==> config.mk <==
export PLATFORM = asap7
export DESIGN_NAME = fetch_ctrl
export DESIGN_NICKNAME = d
export VERILOG_FILES = /design/src/rtl/riscv_pkg.sv /design/src/rtl/fetch_ctrl.sv
export SDC_FILE = /design/constraint.sdc
export NUM_CORES = 1
export LEC_CHECK = 0
export BUFFER_PORTS_ARGS = -buffer_cell BUFx4_ASAP7_75t_R
export CORE_ASPECT_RATIO = 1.4
export CORE_UTILIZATION = 27
export CORNER = WC
export CTS_CLUSTER_SIZE = 12
export DETAILED_ROUTE_END_ITERATION = 10
export GPL_TIMING_DRIVEN = 1
export SKIP_LAST_GASP = 1
export SLEW_MARGIN = 20
export SYNTH_ARGS = -nofsm -noshare
export SYNTH_HDL_FRONTEND = slang
export SYNTH_SLANG_ARGS = --single-unit
==> constraint.sdc <==
# times in ps, capacitances in fF
create_clock -name clk -period 1490 [get_ports clk]
set_input_delay 149 -clock clk [delete_from_list [all_inputs] [get_ports clk]]
set_output_delay 149 -clock clk [all_outputs]
set_load 1 [all_outputs]
==> src/rtl/riscv_pkg.sv <==
// Shared core types and constants.
// Fetch sequencer states and architectural widths.
package riscv_pkg;

  localparam int XLEN        = 32;
  localparam int INSTR_BYTES = 4;

  typedef enum logic [2:0] {
    IDLE,
    REQ,
    WAIT,
    HOLD,
    DROP
  } fetch_state_t;

endpackage

==> src/rtl/fetch_ctrl.sv <==
// Instruction-fetch sequencer: owns the PC, drives imem req/gnt/rvalid,
// hands instructions to decode and applies execute redirects.
module fetch_ctrl
  import riscv_pkg::*;
#(
  parameter logic [XLEN-1:0] RESET_PC = 32'h0000_0000
) (
  input  logic            clk,
  input  logic            reset,
  input  logic            redirect_valid,
  input  logic [XLEN-1:0] redirect_pc,
  output logic            imem_req,
  output logic [XLEN-1:0] imem_addr,
  input  logic            imem_gnt,
  input  logic            imem_rvalid,
  input  logic [XLEN-1:0] imem_rdata,
  output logic            if_valid,
  output logic [XLEN-1:0] if_instr,
  output logic [XLEN-1:0] if_pc,
  input  logic            if_ready,
  output logic            misalign_err
);

  fetch_state_t    r_state;
  fetch_state_t    w_state_nxt;
  logic [XLEN-1:0] r_pc;
  logic [XLEN-1:0] w_pc_nxt;
  logic            r_if_valid;
  logic            w_if_valid_nxt;
  logic [XLEN-1:0] r_if_instr;
  logic [XLEN-1:0] w_if_instr_nxt;
  logic [XLEN-1:0] r_if_pc;
  logic [XLEN-1:0] w_if_pc_nxt;
  logic            r_misalign;
  logic            w_redir;
  logic            w_redir_bad;

  assign w_redir     = redirect_valid
                     && (redirect_pc[1:0] == 2'b00);
  assign w_redir_bad = redirect_valid
                     && (redirect_pc[1:0] != 2'b00);

  // An accepted redirect always wins; an in-flight
  // response is then owed to DROP rather than decode.
  always_comb begin
    w_state_nxt    = r_state;
    w_pc_nxt       = r_pc;
    w_if_valid_nxt = r_if_valid;
    w_if_instr_nxt = r_if_instr;
    w_if_pc_nxt    = r_if_pc;
    unique case (r_state)
      IDLE: begin
        w_state_nxt = REQ;
        if (w_redir) w_pc_nxt = redirect_pc;
      end
      REQ: begin
        if (w_redir) begin
          w_pc_nxt    = redirect_pc;
          w_state_nxt = imem_gnt ? DROP : REQ;
        end else if (imem_gnt) begin
          w_state_nxt = WAIT;
        end
      end
      WAIT: begin
        if (w_redir) begin
          w_pc_nxt    = redirect_pc;
          w_state_nxt = imem_rvalid ? REQ : DROP;
        end else if (imem_rvalid) begin
          w_if_instr_nxt = imem_rdata;
          w_if_pc_nxt    = r_pc;
          w_if_valid_nxt = 1'b1;
          w_pc_nxt       = r_pc + XLEN'(INSTR_BYTES);
          w_state_nxt    = HOLD;
        end
      end
      HOLD: begin
        if (w_redir) begin
          w_pc_nxt       = redirect_pc;
          w_if_valid_nxt = 1'b0;
          w_state_nxt    = REQ;
        end else if (if_ready) begin
          w_if_valid_nxt = 1'b0;
          w_state_nxt    = REQ;
        end
      end
      DROP: begin
        if (w_redir) w_pc_nxt = redirect_pc;
        if (imem_rvalid) w_state_nxt = REQ;
      end
      default: begin
        w_state_nxt = IDLE;
      end
    endcase
  end

  always_ff @(posedge clk or posedge reset) begin
    if (reset) begin
      r_state    <= IDLE;
      r_pc       <= RESET_PC;
      r_if_valid <= 1'b0;
      r_if_instr <= '0;
      r_if_pc    <= '0;
      r_misalign <= 1'b0;
    end else begin
      r_state    <= w_state_nxt;
      r_pc       <= w_pc_nxt;
      r_if_valid <= w_if_valid_nxt;
      r_if_instr <= w_if_instr_nxt;
      r_if_pc    <= w_if_pc_nxt;
      r_misalign <= w_redir_bad;
    end
  end

  assign imem_req     = (r_state == REQ);
  assign imem_addr    = r_pc;
  assign if_valid     = r_if_valid;
  assign if_instr     = r_if_instr;
  assign if_pc        = r_if_pc;
  assign misalign_err = r_misalign;

endmodule

Yosys cells after proc, flatten, opt, wreduce, memory -nomap -nowiden
Cells that the tools add are included.
Widths: inputs -> output; s select.
{"block": "totals", "regBits": 101, "input_bits": 70, "out_inout_bits": 99, "elab_cells": 50}
{"block": "op_classes", "n_addsub": 1, "n_eq_ne": 11, "n_mux": 19, "bitwise_logic": 1, "reduce_logical": 12}
{"cell": "$mux 32", "count": 3}
{"cell": "$pmux 32 s2", "count": 1}
{"cell": "$add 32x3->32 const B", "count": 1}
{"cell": "$mux 3", "count": 9}
{"cell": "$pmux 3 s5", "count": 1}
{"cell": "$reduce_and 4->1", "count": 2}
{"cell": "$eq 3x2->1 const B", "count": 2}
{"cell": "$ne 2x2->1 const B", "count": 3}
{"cell": "$ne 3x3->1 const B", "count": 2}
{"cell": "$reduce_and 3->1", "count": 2}
{"cell": "$reduce_bool 2->1", "count": 3}
{"cell": "$mux 1", "count": 4}
{"cell": "$reduce_or 4->1", "count": 1}
{"cell": "$eq 3x1->1 const B", "count": 1}
{"cell": "$eq 3x3->1 const B", "count": 1}
{"cell": "$logic_not 3->1", "count": 1}
{"cell": "$ne 3x1->1 const B", "count": 1}
{"cell": "$logic_and 1x1->1", "count": 2}
{"cell": "$logic_not 2->1", "count": 1}
{"cell": "$ne 2x1->1 const B", "count": 1}
{"cell": "$pmux 1 s2", "count": 1}
{"cell": "$not 1->1", "count": 1}

Logic depth before layout (Yosys ltp)
Gate-level depths: netlist of run 1.
{"block": "depth", "depth_word": 4, "mapped_depth": 7}

Worst setup path after synthesis of run 1
No wires, ideal clock.
{"block": "synth_timing", "kind": "input to register", "from": "input redirect_valid", "to": "register r_if_instr[0], in the netlist if_instr[0]", "setup_time_ps": 34.1, "arrival_ps": 491.4, "required_ps": 1455.9, "path_slack_ps": 964.5, "cell_stages": 7, "path_buffers": 4, "cell_sequence": "BUFx2 > AOI211x1 > AND3x1 > BUFx2 > BUFx2 > BUFx2 > OA21x2"}
{"block": "synth_between", "elab_chain_cells": 3}
{"element": "start: declaration", "line_no": "fetch_ctrl.sv:10", "source": "input logic redirect_valid,"}
{"element": "$logic_and 1x1->1", "line_no": "fetch_ctrl.sv:39", "source": "&& (redirect_pc[1:0] == 2'b00);"}
{"element": "$not 1->1 (no line)"}
{"element": "$reduce_and 3->1 (no line)"}
{"element": "end signal: assignment", "line_no": "fetch_ctrl.sv:108", "source": "r_if_instr <= w_if_instr_nxt;"}
{"element": "end: declaration", "line_no": "fetch_ctrl.sv:30", "source": "logic [XLEN-1:0] r_if_instr;"}
No other way between the ends.
A chain may end at the register's enable or synchronous reset.

Final worst setup path of run 1
{"block": "layout_timing", "from": "register r_state[2]", "to": "register r_if_instr[3], in the netlist if_instr[3]"}
{"block": "layout_between", "elab_chain_cells": 2}
{"element": "start: declaration", "line_no": "fetch_ctrl.sv:24", "source": "fetch_state_t r_state;"}
{"element": "start signal: assignment", "line_no": "fetch_ctrl.sv:105", "source": "r_state <= w_state_nxt;"}
{"element": "$eq 3x2->1", "line_no": "fetch_ctrl.sv:51", "source": "unique case (r_state)"}
{"element": "$reduce_and 3->1 (no line)"}
No other way between the ends.

==> flow_metrics.env, run 1 <==
export IMPL_grt_pass1_wl_um=3060
export IMPL_synth_cells=565
export IMPL_start_util=0.273
export IMPL_syn_area_um2=78.5
export IMPL_crit_required_ps=1564
export IMPL_post_synth_top_area_cell="DFFASRHQNx1"
export IMPL_wl_m4_um=188
export IMPL_ys_seq_area_frac=0.488
export IMPL_dr_wl_m3_um=974
export IMPL_drt_total_wl_um=2060
export IMPL_tns_ps=0
export IMPL_synth_avg_cell_area_um2=0.139
export IMPL_row_count=74
export IMPL_drt_iter0_markers=95
export IMPL_grt_usage=0.0682
export IMPL_critPathCaptureType="flop"
export IMPL_final_setup_skew_ps=8.56
export IMPL_gr_total_overflow=0
export IMPL_wire_per_inst_um=2.12
export IMPL_cts_tree="done"
export IMPL_synth_top_cell_area_share=0.488
export IMPL_clock_fmax_mhz=1620
export IMPL_post_cts_resize_count=0
export IMPL_wl_m2_um=797
export IMPL_hpwlAfterDp_um=1490
export IMPL_finalMaxSlewViolations=0
export IMPL_power_density_nw_per_um2=3230
export IMPL_hold_class="input pin to flop"
export IMPL_drc=0
export IMPL_hold_viol_final=0
export IMPL_dpl_cell_count=952
export IMPL_vias=6098
export IMPL_dieArea_um2=364
export IMPL_clk_path_buf_depth=2
export IMPL_post_cts_setup_buffer_count=0
export IMPL_gp_congestion=0.554
export IMPL_min_period_ps=616
export IMPL_synth_area_top_cells="DFFASRHQNx1, OA21x2, INVx1"
export IMPL_grt_setup_unrepaired="false"
export IMPL_die_w_um=16.4
export IMPL_port_buffers=168
export IMPL_setup_violations_final=0
export IMPL_cts_inserted_buffers=9
export IMPL_cts_sinks=101
export IMPL_ir_drop_mv=0.665
export IMPL_n_antenna_cell=0
export IMPL_status="completed"
export IMPL_worstPathArrival_ps=691
export IMPL_postCtsHoldBufs=0
export IMPL_grt_pass1_vias=5437
export IMPL_critPathSlowestCell="DFFASRHQNx1"
export IMPL_ctsHtreeMaxLevel=3
export IMPL_clk_pin_slew_worst_paths_ps=50
export IMPL_critPathLaunchType="flop"
export IMPL_dpl_cell_area_um2=102
export IMPL_drive_gt1_frac=0.405
export IMPL_antenna_left=0
export IMPL_viasPerCell=6.29
export IMPL_maxCapViolCount=0
export IMPL_nets=887
export IMPL_crit_chain="INVx1 -> AO211x2 -> OR3x1 -> BUFx2 -> OR2x2 -> OA21x2"
export IMPL_synth_cell_type_count=29
export IMPL_tightest_slew_ps=226
export IMPL_fp_dieH_um=22.2
export IMPL_yosys_register_bits=101
export IMPL_yosys_warnings=1
export IMPL_max_stage_delay_ps=132
export IMPL_min_period_over_period=0.413
export IMPL_insertion_delay_ps=102
export IMPL_io_pins=169
export IMPL_cts_root_buffer="BUFx4"
export IMPL_grt_start_max_net_pins=99
export IMPL_relSlewSlack=0.294
export IMPL_syn_to_final_growth_pct=34.0
export IMPL_fin_area_um2=105
export IMPL_p_leak_nw=1020
export IMPL_path_class="flop to flop"
export IMPL_core_um2=287
export IMPL_crit_path_max_fanout=22
export IMPL_dr_pass1_iters=2
export IMPL_final_cells=970
[synth_stat cells]
| cell | count |
|---|---|
| AND3x1 | 9 |
| BUFx3 | 2 |
| BUFx2 | 34 |
| OA31x2 | 2 |
| OAI22x1 | 3 |
| OR5x1 | 8 |
| OA211x2 | 7 |
| AOI22x1 | 13 |
| AOI211x1 | 3 |
| TIEHIx1 | 1 |
| AO32x1 | 2 |
| DFFASRHQNx1 | 101 |
| INVx1 | 110 |
| NOR3x1 | 3 |
| OA21x2 | 74 |
| OR2x2 | 43 |
| OR4x1 | 8 |
| AO22x1 | 6 |
| OA222x2 | 2 |
| NOR2x1 | 6 |
| AO211x2 | 1 |
| OAI21x1 | 16 |
| OR3x1 | 21 |
| OA22x2 | 5 |
| NAND2x1 | 34 |
| AO21x1 | 35 |
| AND2x2 | 5 |
| AND4x1 | 5 |
| AOI21x1 | 6 |
[worst max-delay path: cells and delay by family, from the launching register on]
family,cells,cell delay [ps]
buffers and inverters,2,169
AND/OR/NAND/NOR,2,167
flip-flops,1,132
AO/OA/AOI/OAI,2,105
[kinds of logic after synthesis]
group	after synthesis	share of synthesized area
other	1	0.000557
flip-flops	101	0.488
AND/OR/NAND/NOR	142	0.166
AO/OA/AOI/OAI	175	0.250
buffers and inverters	146	0.0951
[worst paths after layout]
check | from | end | slack (ps) | cells past startpoint
worst max-delay path | r_state[2] | if_instr[3] | 874 | 6
worst min-delay path | redirect_valid | misalign_err | 83 | 2
worst max register to register | r_state[2] | if_instr[3] | 874 | 6
worst min register to register | if_valid | if_valid | 94 | 1
max in group asynchronous | reset | imem_addr[21] | 1185 | 3
min in group asynchronous | reset | if_instr[11] | 103 | 2
[layer usage]
layer  share of wire  global-route usage  up-vias
M1                 -                   -     2262
M2              0.39               0.151     3398
M3              0.47               0.133      342
M4             0.091              0.0263       96
M5             0.046              0.0251        0
M6                 0                   0        0
M7                 0                   0        -
[registers in the layout (all words and copies together), names as in the netlist]
signal / flops
if_valid: 1
imem_addr: 32
if_instr: 32
r_state: 3
misalign_err: 1
if_pc: 32
[area by class of cell]
class | instances | area [um^2]
multi-input cells | 317 | 32.7
fillers | 1446 | 182
repair buffers | 177 | 18.4
clock buffers | 10 | 1.12
clock inverters | 6 | 1.06
tie cells | 101 | 4.42
flip-flops and latches | 101 | 38.3
inverters | 110 | 4.86
well taps | 148 | 4.32
[cell usage in the layout (no fill, tap or decap), drive strengths merged, types with 5 or more instances in the layout]
cell / instances
OAI21: 16
OR3: 21
OA21: 74
AOI21: 6
AND4: 5
INV: 114
AO22: 6
OR2: 43
AND3: 9
AND2: 5
OR5: 8
TIEHI: 101
OA211: 7
OA22: 5
BUF: 187
OR4: 8
NOR2: 6
NAND2: 34
AO21: 35
DFFASRHQN: 101
AOI22: 13
[power by group]
part	leakage (nW)	internal, mW	switching, mW
sequential	261	0.110	0.0244
combinational	726	0.0969	0.0698
clock	30.1	0.0131	0.0243
total	1020	0.220	0.118
[through the flow]
step                      utilization  setup WS (ps)  power (mW)  hold slack [ps]
after floorplan                     -            867       0.234             81.1
after global placement          0.356            824       0.305             94.1
after detailed placement        0.356            820       0.306             92.8
after CTS                       0.364            871       0.343             77.6
after global routing            0.366            848       0.355             73.1
final                           0.366            874       0.340             83.1
(Power assumes the default switching activity.)
==> run 2, diff against run 1 <==
--- a/config.mk
+++ b/config.mk
@@ -5,6 +5,7 @@
 export SDC_FILE = /design/constraint.sdc
 export NUM_CORES = 1
 export LEC_CHECK = 0
+export ABC_AREA = 1
 export BUFFER_PORTS_ARGS = -buffer_cell BUFx4_ASAP7_75t_R
 export CORE_ASPECT_RATIO = 1.4
 export CORE_UTILIZATION = 27
==> constraint.sdc (replaced) <==
# times in ps, capacitances in fF
create_clock -name clk -period 620 [get_ports clk]
set_input_delay 62 -clock clk [delete_from_list [all_inputs] [get_ports clk]]
set_output_delay 62 -clock clk [all_outputs]
set_load 1 [all_outputs]
==> flow_metrics.env, run 2 <==
export IMPL_crit_path_max_fanout=23
export IMPL_synth_top_flop_cell="DFFASRHQNx1"
export IMPL_antenna_left=0
export IMPL_min_period_ps=539
export IMPL_vias=6364
export IMPL_hold_viol_final=0
export IMPL_synth_top_cell_area_share=0.446
export IMPL_io_pins=169
export IMPL_wire_per_inst_um=1.82
export IMPL_cts_inserted_buffers=9
export IMPL_core_um2=312
export IMPL_cts_sinks=101
export IMPL_async_flop_share=1.00
export IMPL_yosys_warnings=1
export IMPL_tns_ps=0
export IMPL_status="completed"
export IMPL_relSlewSlack=0.252
export IMPL_drive_gt1_frac=0.302
export IMPL_drt_total_wl_um=2060
export IMPL_syn_to_final_growth_pct=35.3
export IMPL_dieArea_um2=394
export IMPL_cts_root_buffer="BUFx4"
export IMPL_dr_pass1_iters=3
export IMPL_grt_pass1_vias=6184
export IMPL_worstPathArrival_ps=610
export IMPL_p_switching_mw=0.338
export IMPL_critPathSlowestCell="INVx2"
export IMPL_synth_cells=658
export IMPL_insertion_delay_ps=104
export IMPL_port_buffers=168
export IMPL_setup_violations_final=0
export IMPL_clk_path_buf_depth=2
export IMPL_ys_top_cells_by_count="NOR2x1, INVx1, DFFASRHQNx1"
export IMPL_power_share_sequential=0.362
export IMPL_row_count=77
export IMPL_viasPerCell=5.62
export IMPL_crit_required_ps=691
export IMPL_fin_ws_ps=80.9
export IMPL_yosys_register_bits=101
export IMPL_critPathCaptureType="flop"
export IMPL_crit_chain="INVx1 -> AND3x4 -> INVx1 -> NAND2x1 -> NAND2x1 -> INVx2 -> OAI21x1 -> OAI21x1"
export IMPL_gr_total_overflow=0
export IMPL_synth_area_top_cells="DFFASRHQNx1, NOR2x1, AO21x1"
export IMPL_layout_commonest_cell="BUFx4"
export IMPL_max_stage_delay_ps=124
export IMPL_nets=1043
export IMPL_r2r_slack_ps=81
export IMPL_ys_seq_area_frac=0.446
export IMPL_sw_frac_of_total=0.394
export IMPL_p_leak_nw=1130
export IMPL_hold_class="input pin to flop"
export IMPL_post_cts_setup_buffer_count=0
export IMPL_clock_fmax_mhz=1850
export IMPL_ir_drop_mv=2.87
export IMPL_drc=0
export IMPL_synth_avg_cell_area_um2=0.130
export IMPL_grt_start_max_net_pins=57
export IMPL_die_w_um=17.1
export IMPL_dpl_cell_area_um2=110
export IMPL_gp_congestion=0.522
export IMPL_synth_cell_type_count=28
export IMPL_power_mw=0.857
export IMPL_post_synth_top_area_cell="DFFASRHQNx1"
export IMPL_start_util=0.275
export IMPL_n_antenna_cell=0
export IMPL_grt_setup_unrepaired="false"
export IMPL_post_cts_resize_count=0
export IMPL_maxCapViolCount=0
export IMPL_fp_dieH_um=23.1
export IMPL_hpwlAfterDp_um=1600
export IMPL_tightest_slew_ps=239
export IMPL_clock_power_share=0.098
export IMPL_internal_power_mw=0.518
export IMPL_finalMaxSlewViolations=0
export IMPL_clk_pin_slew_worst_paths_ps=49
export IMPL_path_class="flop to flop"
export IMPL_ctsHtreeMaxLevel=3
export IMPL_critPathLaunchType="flop"
export IMPL_power_share_combinational=0.540
export IMPL_synthMostInstantiatedCell="NOR2x1"
export IMPL_drt_iter0_markers=62
export IMPL_post_route_util=0.372
export IMPL_cts_tree="done"
export IMPL_place_ws_ps=88.7
export IMPL_syn_area_um2=85.8
export IMPL_grt_usage=0.0654
export IMPL_fin_area_um2=116
export IMPL_min_period_over_period=0.870
export IMPL_grt_pass1_wl_um=3210
export IMPL_final_setup_skew_ps=8.84
export IMPL_power_density_nw_per_um2=7380
export IMPL_final_cell_mix="BUFx4, NOR2x1, INVx1"
==> run 2: path summary, 6_finish.rpt <==
kind | start | end | cells past startpoint
max in group asynchronous | reset | if_instr[7] | 4
worst max-delay path | r_state[1] | imem_addr[22] | 8
min in group asynchronous | reset | if_instr[28] | 3
worst min-delay path | if_ready | if_valid | 3
worst max register to register | r_state[1] | imem_addr[22] | 8
worst min register to register | imem_addr[4] | imem_addr[4] | 1
==> run 2: per-layer routing <==
metal | global-route usage | vias to the layer above | wire length (um)
M1 | - | 2552 | -
M3 | 0.136 | 282 | 1050
M4 | 0.0255 | 110 | 150
M5 | 0.0247 | 0 | 100
M7 | 0 | - | 0
M2 | 0.134 | 3420 | 757
M6 | 0 | 0 | 0
==> run 2: what timing repair did <==
action,CTS,global route
hold buffers,55,1
hold endpoints to repair,54,2
setup endpoints to repair,0,0
==> run 2: power groups by stage <==
stage	clock network (mW)	logic, mW	registers (mW)
3_3_place_gp	0	0.461	0.314
2_1_floorplan	0	0.308	0.305
5_1_grt	0.0930	0.492	0.316
6_report	0.0839	0.463	0.310
4_1_cts	0.0876	0.469	0.310
3_5_place_dp	0	0.463	0.315
==> run 2: layout make-up <==
cell class	instances	area, um^2
Sequential cell	101	38.3
Clock inverter	6	0.758
Clock buffer	10	1.09
Tap cell	154	4.49
Timing Repair Buffer	233	22.1
Fill cell	1610	196
Inverter	120	5.37
Tie cell	101	4.42
Multi-Input combinational cell	407	39.6
==> run 2: cells by family (layout without fill, tap and decap cells) <==
kind of cell / after synthesis / count (layout) / synth area share
simple gates: 230 / 230 / 0.245
compound gates: 177 / 177 / 0.216
other cells: 1 / 101 / 0.000510
buf+inv: 149 / 369 / 0.0920
flops: 101 / 101 / 0.446
==> run 2: per-stage QoR <==
stage / std cells / hold WS, ps
5_1_grt: 1132 / 1.63
6_report: 1132 / 14.9
2_1_floorplan: 758 / 64.7
4_1_cts: 1131 / 5.01
3_3_place_gp: 1060 / 95.1
3_5_place_dp: 1060 / 95.8
==> run 2: critical path: cells and delay by family (launching register included) <==
kind | cells | cell delay (ps)
compound gates | 2 | 76
buf+inv | 3 | 187
simple gates | 3 | 119
flops | 1 | 114
